## src/rtl/riscv_pkg.sv

```systemverilog
// Shared RV32 pipeline definitions: datapath widths, writeback source
// select codes and load/store funct3 encodings.
package riscv_pkg;

  localparam int XLEN       = 32;
  localparam int REG_ADDR_W = 5;

  // Writeback source select; 2'b11 is reserved and falls back to the ALU.
  typedef enum logic [1:0] {
    WB_ALU  = 2'b00,
    WB_MEM  = 2'b01,
    WB_PC4  = 2'b10,
    WB_RSVD = 2'b11
  } wb_sel_e;

  // Load funct3 encodings.
  localparam logic [2:0] LOAD_LB  = 3'b000;
  localparam logic [2:0] LOAD_LH  = 3'b001;
  localparam logic [2:0] LOAD_LW  = 3'b010;
  localparam logic [2:0] LOAD_LBU = 3'b100;
  localparam logic [2:0] LOAD_LHU = 3'b101;

  // Store funct3 encodings.
  localparam logic [2:0] STORE_SB = 3'b000;
  localparam logic [2:0] STORE_SH = 3'b001;
  localparam logic [2:0] STORE_SW = 3'b010;

endpackage

```

## src/rtl/mem_wb_stage_wb_mux.sv

```systemverilog
// Writeback value select: 3:1 choice between ALU result, load data and
// return address, zeroed for bubbles so stale data is never forwarded.
module wb_mux
  import riscv_pkg::*;
#(
  parameter int XLEN = riscv_pkg::XLEN
) (
  input  logic            i_valid,
  input  logic [1:0]      i_sel,
  input  logic [XLEN-1:0] i_alu,
  input  logic [XLEN-1:0] i_mem,
  input  logic [XLEN-1:0] i_pc4,
  output logic [XLEN-1:0] o_data
);

  logic [XLEN-1:0] w_sel_val;

  // Source select; the reserved code behaves like the ALU path.
  always_comb begin
    w_sel_val = i_alu;
    case (i_sel)
      WB_MEM:  w_sel_val = i_mem;
      WB_PC4:  w_sel_val = i_pc4;
      default: w_sel_val = i_alu;
    endcase
  end

  assign o_data = i_valid ? w_sel_val : '0;

endmodule

```

## src/rtl/mem_wb_stage.sv

```systemverilog
// MEM/WB pipeline register plus writeback: drives the register-file write
// port and WB forwarding value, and counts retired instructions.
module mem_wb_stage
  import riscv_pkg::*;
#(
  parameter int XLEN       = riscv_pkg::XLEN,
  parameter int INSTRET_W  = 64,
  parameter int REG_ADDR_W = riscv_pkg::REG_ADDR_W
) (
  input  logic                  clk,
  input  logic                  rst,
  input  logic                  stall,
  input  logic                  flush,
  input  logic                  mem_valid,
  input  logic [XLEN-1:0]       calculated_result,
  input  logic [XLEN-1:0]       read_data,
  input  logic [XLEN-1:0]       pc_plus4,
  input  logic [REG_ADDR_W-1:0] rd_addr,
  input  logic                  reg_write,
  input  logic [1:0]            wb_sel,
  output logic                  wb_valid,
  output logic                  wb_we,
  output logic [REG_ADDR_W-1:0] wb_rd,
  output logic [XLEN-1:0]       wb_data,
  output logic [INSTRET_W-1:0]  instret
);

  localparam logic [INSTRET_W-1:0] ONE = {{(INSTRET_W-1){1'b0}}, 1'b1};

  logic                  r_valid;
  logic                  r_reg_write;
  logic [REG_ADDR_W-1:0] r_rd;
  logic [1:0]            r_wb_sel;
  logic [XLEN-1:0]       r_calc;
  logic [XLEN-1:0]       r_rdata;
  logic [XLEN-1:0]       r_pc4;
  logic [INSTRET_W-1:0]  r_instret;

  logic [XLEN-1:0]       w_wb_data;

  // MEM/WB capture with flush > stall > advance priority; instret counts the
  // WB instruction on the edge it leaves the stage, so a held one counts once.
  always_ff @(posedge clk or posedge rst) begin
    if (rst) begin
      r_valid     <= 1'b0;
      r_reg_write <= 1'b0;
      r_rd        <= '0;
      r_wb_sel    <= WB_ALU;
      r_calc      <= '0;
      r_rdata     <= '0;
      r_pc4       <= '0;
      r_instret   <= '0;
    end else begin
      if (r_valid && (!stall || flush)) begin
        r_instret <= r_instret + ONE;
      end
      if (flush) begin
        r_valid     <= 1'b0;
        r_reg_write <= 1'b0;
        r_rd        <= '0;
        r_wb_sel    <= WB_ALU;
        r_calc      <= '0;
        r_rdata     <= '0;
        r_pc4       <= '0;
      end else if (!stall) begin
        r_valid     <= mem_valid;
        r_reg_write <= reg_write;
        r_rd        <= rd_addr;
        r_wb_sel    <= wb_sel;
        r_calc      <= calculated_result;
        r_rdata     <= read_data;
        r_pc4       <= pc_plus4;
      end
    end
  end

  wb_mux #(
    .XLEN (XLEN)
  ) u_wb_mux (
    .i_valid (r_valid),
    .i_sel   (r_wb_sel),
    .i_alu   (r_calc),
    .i_mem   (r_rdata),
    .i_pc4   (r_pc4),
    .o_data  (w_wb_data)
  );

  assign wb_valid = r_valid;
  assign wb_we    = r_valid & r_reg_write & (r_rd != '0);
  assign wb_rd    = r_rd;
  assign wb_data  = w_wb_data;
  assign instret  = r_instret;

`ifndef SYNTHESIS
  // A real instruction must never carry the reserved writeback select.
  a_no_reserved_sel: assert property (@(posedge clk) disable iff (rst)
    r_valid |-> (r_wb_sel != WB_RSVD));
`endif

endmodule
```

## config.mk

```make
export PLATFORM = ihp-sg13g2
export DESIGN_NAME = mem_wb_stage
export DESIGN_NICKNAME = d
export VERILOG_FILES = /design/src/rtl/riscv_pkg.sv /design/src/rtl/mem_wb_stage_wb_mux.sv /design/src/rtl/mem_wb_stage.sv
export SDC_FILE = /design/constraint.sdc
export NUM_CORES = 1
export LEC_CHECK = 0
export BUFFER_PORTS_ARGS = -buffer_cell sg13g2_buf_2
export CORE_UTILIZATION = 50
export DETAILED_ROUTE_END_ITERATION = 10
export PLACE_DENSITY = 0.79
export SLEW_MARGIN = 25
export SYNTH_ARGS = -nofsm -noshare
export SYNTH_HDL_FRONTEND = slang
export SYNTH_HIERARCHICAL = 1
export SYNTH_SLANG_ARGS = --single-unit
export TNS_END_PERCENT = 50
```

## constraint.sdc

```tcl
create_clock -name clk -period 3.65 [get_ports clk]
set_input_delay 0.365 -clock clk [delete_from_list [all_inputs] [get_ports clk]]
set_output_delay 0.365 -clock clk [all_outputs]
set_load 0.005 [all_outputs]
```

==> results of run 1 <==
## worst min-delay path, delay by kind of cell
kind	cells	cell delay (ns)
AOI/OAI and AO/OA	1	0.05
buffers and inverters	1	0.06
and+or+nand+nor	1	0.03
## placed cells by master (no fill, tap or decap), drive strengths merged
cell type / n
a21oi: 138
and2: 7
and3: 2
and4: 8
buf: 364
dfrbpq: 169
inv: 16
mux2: 32
nand2: 163
nand2b: 109
nand3: 19
nand4: 21
nor2: 9
nor2b: 33
nor3: 7
nor4: 5
o21ai: 32
or2: 1
or3: 1
or4: 3
xnor2: 54
xor2: 10
## cell families (layout without fill, tap and decap cells)
logic type,after synthesis,in the layout,synth area share (%)
buffers and inverters,71,380,5.59
and+or+nand+nor,388,388,21.7
xor gates and xnor gates,64,64,5.96
muxes,32,32,3.72
AOI/OAI and AO/OA,170,170,9.89
DFF,169,169,53.1
## power groups by stage
stage | clock network (uW) | registers [uW] | logic (uW)
floorplan | 0 | 2690 | 182
global placement | 0 | 2670 | 292
detailed placement | 0 | 2680 | 293
CTS | 1930 | 2660 | 296
global route | 2010 | 2670 | 324
finish | 1900 | 2660 | 291
## registers in the layout (all words and copies together), names as in the netlist
| signal | count |
|---|---|
| r_wb_sel | 2 |
| r_calc | 32 |
| r_reg_write | 1 |
| r_rdata | 32 |
| r_pc4 | 32 |
| instret | 64 |
| wb_rd | 5 |
| wb_valid | 1 |
## cell type report
cell class	instances	share of cell area [%]
Clock buffer	49	7.92
Clock inverter	9	0.258
Inverter	7	0.201
Multi-Input combinational cell	654	33.9
Sequential cell	169	43.6
Timing Repair Buffer	315	14.1
## per-stage QoR
step	util [%]	hold WS [ns]	power [uW]
4_1_cts	62.0	0.154	4880
3_3_place_gp	56.9	0.276	2960
5_1_grt	62.0	0.140	5000
2_1_floorplan	-	0.268	2870
6_report	62.0	0.177	4850
3_5_place_dp	56.9	0.279	2970
## worst max-delay path by stage
stage / cells past startpoint / to / slack, ns
floorplan: 1 / instret[0]$_DFFE_PP0P_ / 0.20
global placement: 8 / instret[57]$_DFFE_PP0P_ / 1.67
detailed placement: 8 / instret[58]$_DFFE_PP0P_ / 1.60
CTS: 5 / wb_data[18] / 1.63
global route: 5 / wb_data[18] / 1.52
finish: 5 / wb_data[18] / 1.67
## metal layers
layer	vias to the layer above	routed length, um
Metal2	3203	17400
Metal3	123	13400
Metal4	0	638
Metal5	-	0
Metal1	3735	-
==> summary.txt, run 1 <==
STA
  – Setup-failing EPs final: 0
  – Shortest period the worst path allows: 1.98 ns
  – Upper clock frequency limit: 506 MHz
  – Pins over their fanout limit: 1
  – Final hold violation count: 0
  – Setup TNS: 0 ns
  – Setup repair after global routing missed its margin: false
  – Portion of the clock cycle consumed by the worst path in the final layout: 54.2%
  – Slew HR: 85.1%
  – Max Slew Vio Count: 0
  – Final setup margin: 1.67 ns
  – Largest clock skew in the final design: 0.00403 ns
  – Actual transition at the worst max-transition pin: 0.374 ns

Route
  – Routed via count divided by cell count: 5.87
  – Post-route antenna net violation count: 0
  – Aggregate routed wire length: 31,400 um
  – First-pass iteration count of the detailed router: 5
  – Average routed wire per standard cell: 26.1 um
  – Total DRC errors in the routed layout: 0
  – Via count: 7,061
  – DRC marker count from the first detailed-route iteration: 305

Clock network
  – Clock latency at the later pin of the worst-skew pair: 0.37 ns
  – Maximum root-to-sink buffer count: 3
  – Worst-path clk slew: 0.03 ns
  – Number of sinks on the clock net: 169
  – Resized cells post-CTS: 0
  – Setup repair bufs after CTS: 0
  – Number of hold buffers added after cts: 0
  – Number of H-tree levels: 5
  – Clock tree from TritonCTS: done
  – TritonCTS buffer count: 49
  – CTS Root Buffer Type: sg13g2_buf_8

Global route
  – Routing usage on Metal3: 14.4%
  – Antenna violations before repair: 0
  – Grt ovf: 0
  – Layer with the highest usage: Metal2
  – Global-route Metal2 utilization: 23.8%
  – Global Route Metal4 Usage: 0%
  – Global-route wire length before repair: 49,100 um
  – GRT Util Overall: 9.29%
  – Number of global-route vias before repair: 7,443
  – Largest net degree at the start of global routing: 17

Floorplanning
  – Die boundary height: 212 um
  – Number of top-level design ports: 212
  – Horizontal die dimension: 212 um
  – Initial core utilization: 50.9%
  – Total number of tap cells: 0
  – Row cnt: 46
  – Die Outline Area: 44,800 um^2
  – Core area: 30,600 um^2

Critical path
  – Timing startpoint of the critical path: wb_valid$_DFFE_PP0P_
  – CP Max Fanout: 8
  – Worst path max stage delay: 0.25 ns
  – Register-to-register setup slack: 1.69 ns
  – CP Class: reg2out
  – Standard cell with the maximum stage delay on the critical path: sg13g2_dfrbpq_1
  – Buffers and inverters on the worst path: 3
  – Data required time of the worst path: 3.28 ns
  – Family with the most delay on the worst path: buffers and inverters
  – FF-to-FF End: instret[58]$_DFFE_PP0P_
  – Cells along the critical path: nand2b_1, buf_1, buf_1, o21ai_1, buf_2
  – Crit-path most repeated cell: sg13g2_buf_1
  – Worst reg2reg path startpoint: instret[3]$_DFFE_PP0P_
  – CP startpoint kind: flip-flop
  – Worst setup EP type: output port
  – Worst Path Arrival: 1.61 ns
  – Worst-case reg-to-reg path depth: 7

Finish
  – Share of cells above drive strength 1: 22.8%
  – Post-route cell area: 19,000 um^2
  – Fill cells: 1,552
  – Combined area of the multi-input logic cells: 6440 um^2
  – Final net count: 1,305
  – Fin cells: 1,203
  – Number of antenna diodes: 0
  – Area growth from synthesis to layout: 21.7%
  – Register area: 8280 um^2

Worst hold path
  – Hold WC Path Type: in2reg
  – Worst Hold Path EP: wb_rd[3]$_DFFE_PP0P_
  – Hold Crit Start: rd_addr[3]
  – Cells on Worst Hold Path: 3

Placed design
  – Placer Congestion: 0.532
  – Count of input and output buffers: 211
  – Pre-CTS setup slack: 1.60 ns
  – Instance area at placement: 17,400 um^2
  – Instance count after placement with tap cells included: 1,145
  – Detailed placer's ending HPWL: 24,400 um

Synthesis
  – Most frequently used cell type in the post-synthesis netlist: sg13g2_dfrbpq_1
  – Synth Flop Type: sg13g2_dfrbpq_1
  – Count of unique library cells instantiated by Yosys: 30
  – Dominant cell type by area after synthesis: sg13g2_dfrbpq_1
  – Instance count of the mapped netlist: 894
  – Synthesized area per cell: 17.4 um^2
  – Cell area after technology mapping: 15,600 um^2
  – Net count after synthesis: 1,003
  – Number of register bits inferred by synthesis: 169
  – Most instantiated cells after synthesis: sg13g2_dfrbpq_1 (169), sg13g2_nand2_1 (163), sg13g2_a21oi_1 (138)
  – Most area-consuming cells after synthesis: sg13g2_dfrbpq_1 (53%), sg13g2_a21oi_1 (8.0%), sg13g2_nand2_1 (7.6%)
  – Sequential share of the synthesized area: 53.1%
  – Share of Yosys cell area claimed by the top area cell type: 53.1%
  – Warnings, synthesis: 4

Power and ir drop
  – VDD IR max: 2910 uV
  – Sequential group share of total power: 54.8%
  – Net switching power figure: 788 uW
  – Power per cell area: 256 nW/um^2
  – Share of total power in the clock network: 39.2%
  – Comb power frac: 6.0%
  – Internal power: 4060 uW
  – Switching share of power: 16.2%
  – Leakage power summed over all cells: 0.856 uW

Flow run
  – Total of max-cap violations: 0

Run status
  – Status: finished, violations left
  – Failing checks: max-fanout violations
Note: power is estimated with default switching activity, not from simulation.
==> run 2: changes to the inputs <==
Settings changed: ABC_AREA from default to 1, CORE_UTILIZATION 50 to 55, PLACE_DENSITY 0.79 to 0.83.
Clock period 3.65 ns to 2 ns, I/O delays scaled along.
==> summary.txt, run 2 <==
STA
  – Upper clock frequency limit: 558 MHz
  – Slew HR: 80.7% (-4.4 points)
  – Actual transition at the worst max-transition pin: 0.483 ns (+0.109 ns)
  – Setup-failing EPs final: 0 (unchanged)
  – Setup repair after global routing missed its margin: false
  – Portion of the clock cycle consumed by the worst path in the final layout: 89.6%
  – Shortest period the worst path allows: 1.79 ns
  – Pins over their fanout limit: 1 (unchanged)
  – Final hold violation count: 0 (unchanged)
  – Setup TNS: 0 ns (unchanged)
  – Largest clock skew in the final design: 0.00867 ns (+0.00464 ns)
  – Final worst hold slack: 0.0109 ns (-0.166 ns)
  – Max Slew Vio Count: 0 (unchanged)

Placed design
  – Count of input and output buffers: 211 (unchanged)
  – Detailed placer's ending HPWL: 25,300 um (+3.6%)
  – Placer Congestion: 0.549 (+3.2%)
  – Instance count after placement with tap cells included: 1,216 (+6.2%)

Worst hold path
  – Hold Crit Start: pc_plus4[17]
  – Hold WC Path Type: in2reg

Synthesis
  – Instance count of the mapped netlist: 953 (+6.6%)
  – Dominant cell type by area after synthesis: sg13g2_dfrbpq_1
  – Net count after synthesis: 1,062 (+5.9%)
  – Warnings, synthesis: 4 (unchanged)
  – Most area-consuming cells after synthesis: sg13g2_dfrbpq_1 (55%), sg13g2_nand2_1 (8.3%), sg13g2_o21ai_1 (6.3%)
  – Cell area after technology mapping: 15,100 um^2 (-3.5%)
  – Number of register bits inferred by synthesis: 169 (unchanged)
  – Sequential share of the synthesized area: 55.0% (+1.9 points)
  – Fraction of the mapped netlist area in compound gates: 7.30% (-2.6 points)
  – Post-synthesis share of cell area spent on xor and xnor gates: 4.24% (-1.7 points)
  – Simple-gate portion of the synthesized area: 25.6% (+3.8 points)
  – Most instantiated cells after synthesis: sg13g2_nand2_1 (173), sg13g2_dfrbpq_1 (169), sg13g2_inv_1 (136)
  – Share of synthesized area spent on multiplexers: 0% (-3.7 points)
  – Synthesized area per cell: 15.8 um^2 (-9.4%)
  – Synth Flop Type: sg13g2_dfrbpq_1
  – Share of Yosys cell area claimed by the top area cell type: 55.0% (+1.9 points)
  – Main combinational cell family by area after synthesis: simple AND/OR/NAND/NOR gates
  – Most frequently used cell type in the post-synthesis netlist: sg13g2_nand2_1
  – Count of unique library cells instantiated by Yosys: 25 (-17%)

Finish
  – Area growth from synthesis to layout: 31.2%
  – Max reg flops: 64 (unchanged)
  – Share of cells above drive strength 1: 26.8% (+4.0 points)
  – Final net count: 1,433 (+9.8%)
  – Fin cells: 1,331 (+11%)
  – Leading cell types in the layout, fill and taps excluded: sg13g2_buf_2 (215), sg13g2_nand2_1 (173), sg13g2_dfrbpq_1 (169), sg13g2_inv_1 (144), sg13g2_o21ai_1 (105)
  – Commonest non-fill, non-tap cell in the layout: sg13g2_buf_2
  – Number of antenna diodes: 0 (unchanged)
  – Fill cells: 1,138 (-27%)

Clock network
  – Number of H-tree levels: 5 (unchanged)
  – Worst-path clk slew: 0.03 ns (about the same)
  – Setup repair bufs after CTS: 0 (unchanged)
  – Clock latency at the later pin of the worst-skew pair: 0.37 ns (about the same)
  – Maximum root-to-sink buffer count: 3 (unchanged)
  – CTS Root Buffer Type: sg13g2_buf_8
  – Number of sinks on the clock net: 169 (unchanged)
  – Clock tree from TritonCTS: done
  – TritonCTS buffer count: 49 (unchanged)

Route
  – Average routed wire per standard cell: 26.0 um (-0.35%)
  – Post-route antenna net violation count: 0 (unchanged)
  – Routed via count divided by cell count: 5.62 (-4.3%)
  – First-pass iteration count of the detailed router: 5 (unchanged)
  – Via count: 7,479 (+5.9%)
  – DRC marker count from the first detailed-route iteration: 450 (+48%)
  – Total DRC errors in the routed layout: 0 (unchanged)
  – Aggregate routed wire length: 34,600 um (+10%)

Power and ir drop
  – Share of total power in the clock network: 39.2% (about the same)
  – Comb power frac: 6.8% (+0.8 points)
  – Internal power: 7430 uW (+83%)
  – Power per cell area: 452 nW/um^2 (+77%)
  – Leakage power summed over all cells: 0.605 uW (-29%)
  – Post-layout total power: 8920 uW (+84%)
  – Sequential group share of total power: 54.1% (-0.7 points)
  – Switching share of power: 16.7% (+0.45 points)
  – VDD IR max: 12,300 uV (+320%)
  – Net switching power figure: 1490 uW (+89%)

Critical path
  – CP startpoint kind: flip-flop
  – CP Class: reg2out
  – CP Max Fanout: 8 (unchanged)
  – Timing startpoint of the critical path: r_wb_sel[1]$_DFFE_PP0P_
  – Worst Path Arrival: 1.59 ns (-0.02 ns)
  – Worst reg2reg path startpoint: instret[15]$_DFFE_PP0P_
  – Data required time of the worst path: 1.80 ns (-1.48 ns)
  – Worst setup EP type: output port

Floorplanning
  – Die Outline Area: 40,200 um^2 (-10%)
  – Total number of tap cells: 0 (unchanged)
  – Number of top-level design ports: 212 (unchanged)
  – Die boundary height: 200 um (-5.3%)
  – Core area: 26,800 um^2 (-12%)
  – Row cnt: 43 (-6.5%)
  – Horizontal die dimension: 200 um (-5.3%)
  – Initial core utilization: 56.1% (+5.2 points)

Run status
  – Failing checks: max-fanout violations
  – Status: finished, violations left

Global route
  – Antenna violations before repair: 0 (unchanged)
  – GRT Util Overall: 11.3% (+2.0 points)
  – Number of global-route vias before repair: 7,645 (+2.7%)
  – Largest net degree at the start of global routing: 17 (unchanged)
  – Global-route wire length before repair: 51,900 um (+5.8%)
  – Grt ovf: 0 (unchanged)

Flow run
  – Total of max-cap violations: 0 (unchanged)
[run 2: cells by family after synthesis]
| logic type | after synthesis |
|---|---|
| and+or+nand+nor | 435 |
| xor gates and xnor gates | 44 |
| buffers and inverters | 184 |
| DFF | 169 |
| AOI/OAI and AO/OA | 121 |
[run 2: area by class of cell]
cell class,instances,area (um^2),area share [%]
inverter,139,764,3.87
clock inverter,9,49.0,0.248
clock buffer,49,1500,7.62
multi-input combinational,600,5580,28.3
timing repair buffer,365,3560,18.0
sequential,169,8280,41.9
[run 2: stage by stage]
stage                     worst slack (ns)  util (%)  area (um^2)
after CTS                            0.167      73.0        19600
after global placement               0.486      64.3        17300
after detailed placement             0.420      64.3        17300
after floorplan                      0.129         -        15100
final                                0.207      73.6        19700
after global routing                0.0148      73.6        19700
[run 2: power groups by stage]
stage          Clock [uW]  Sequential (uW)  Combinational (uW)
4_1_cts              3500             4820                 590
2_1_floorplan           0             4850                 303
3_5_place_dp            0             4850                 523
6_report             3500             4820                 603
5_1_grt              3660             4830                 660
3_3_place_gp            0             4850                 513
[run 2: worst max-delay path, stage by stage, from the launching register on]
cell and delay, ns:
sg13g2_dfrbpq_1 0.25, sg13g2_inv_1 0.18, sg13g2_buf_1 0.20, sg13g2_buf_1 0.21, sg13g2_nand3_1 0.10, sg13g2_nand2_1 0.07, sg13g2_nor2_2 0.05, sg13g2_nor2b_1 0.07
sg13g2_buf_2 0.10
[run 2: what timing repair did]
action / CTS / global route
endpoints found under the setup margin: 0 / 1
gates resized for setup: 0 / 1
hold buffers: 48 / 9
hold endpoints to repair: 48 / 9
[run 2: metal layers]
metal,vias to the layer above,global-route usage (%),wire (um)
Metal1,3863,-,-
Metal2,3378,28.3,18100
Metal3,232,17.7,15100
Metal4,6,0.399,1460
Metal5,-,0,27
[run 2: worst paths after layout]
path / endpoint / slack (ns) / cells past startpoint
setup reg to reg: instret[59]$_DFFE_PP0P_ / 0.32 / 10
max in group asynchronous: r_pc4[7]$_DFFE_PP0P_ / 1.21 / 5
setup / recovery: wb_data[20] / 0.21 / 8
hold reg to reg: instret[8]$_DFFE_PP0P_ / 0.29 / 1
min in group asynchronous: instret[45]$_DFFE_PP0P_ / 0.24 / 3
hold / removal: r_pc4[17]$_DFFE_PP0P_ / 0.01 / 3
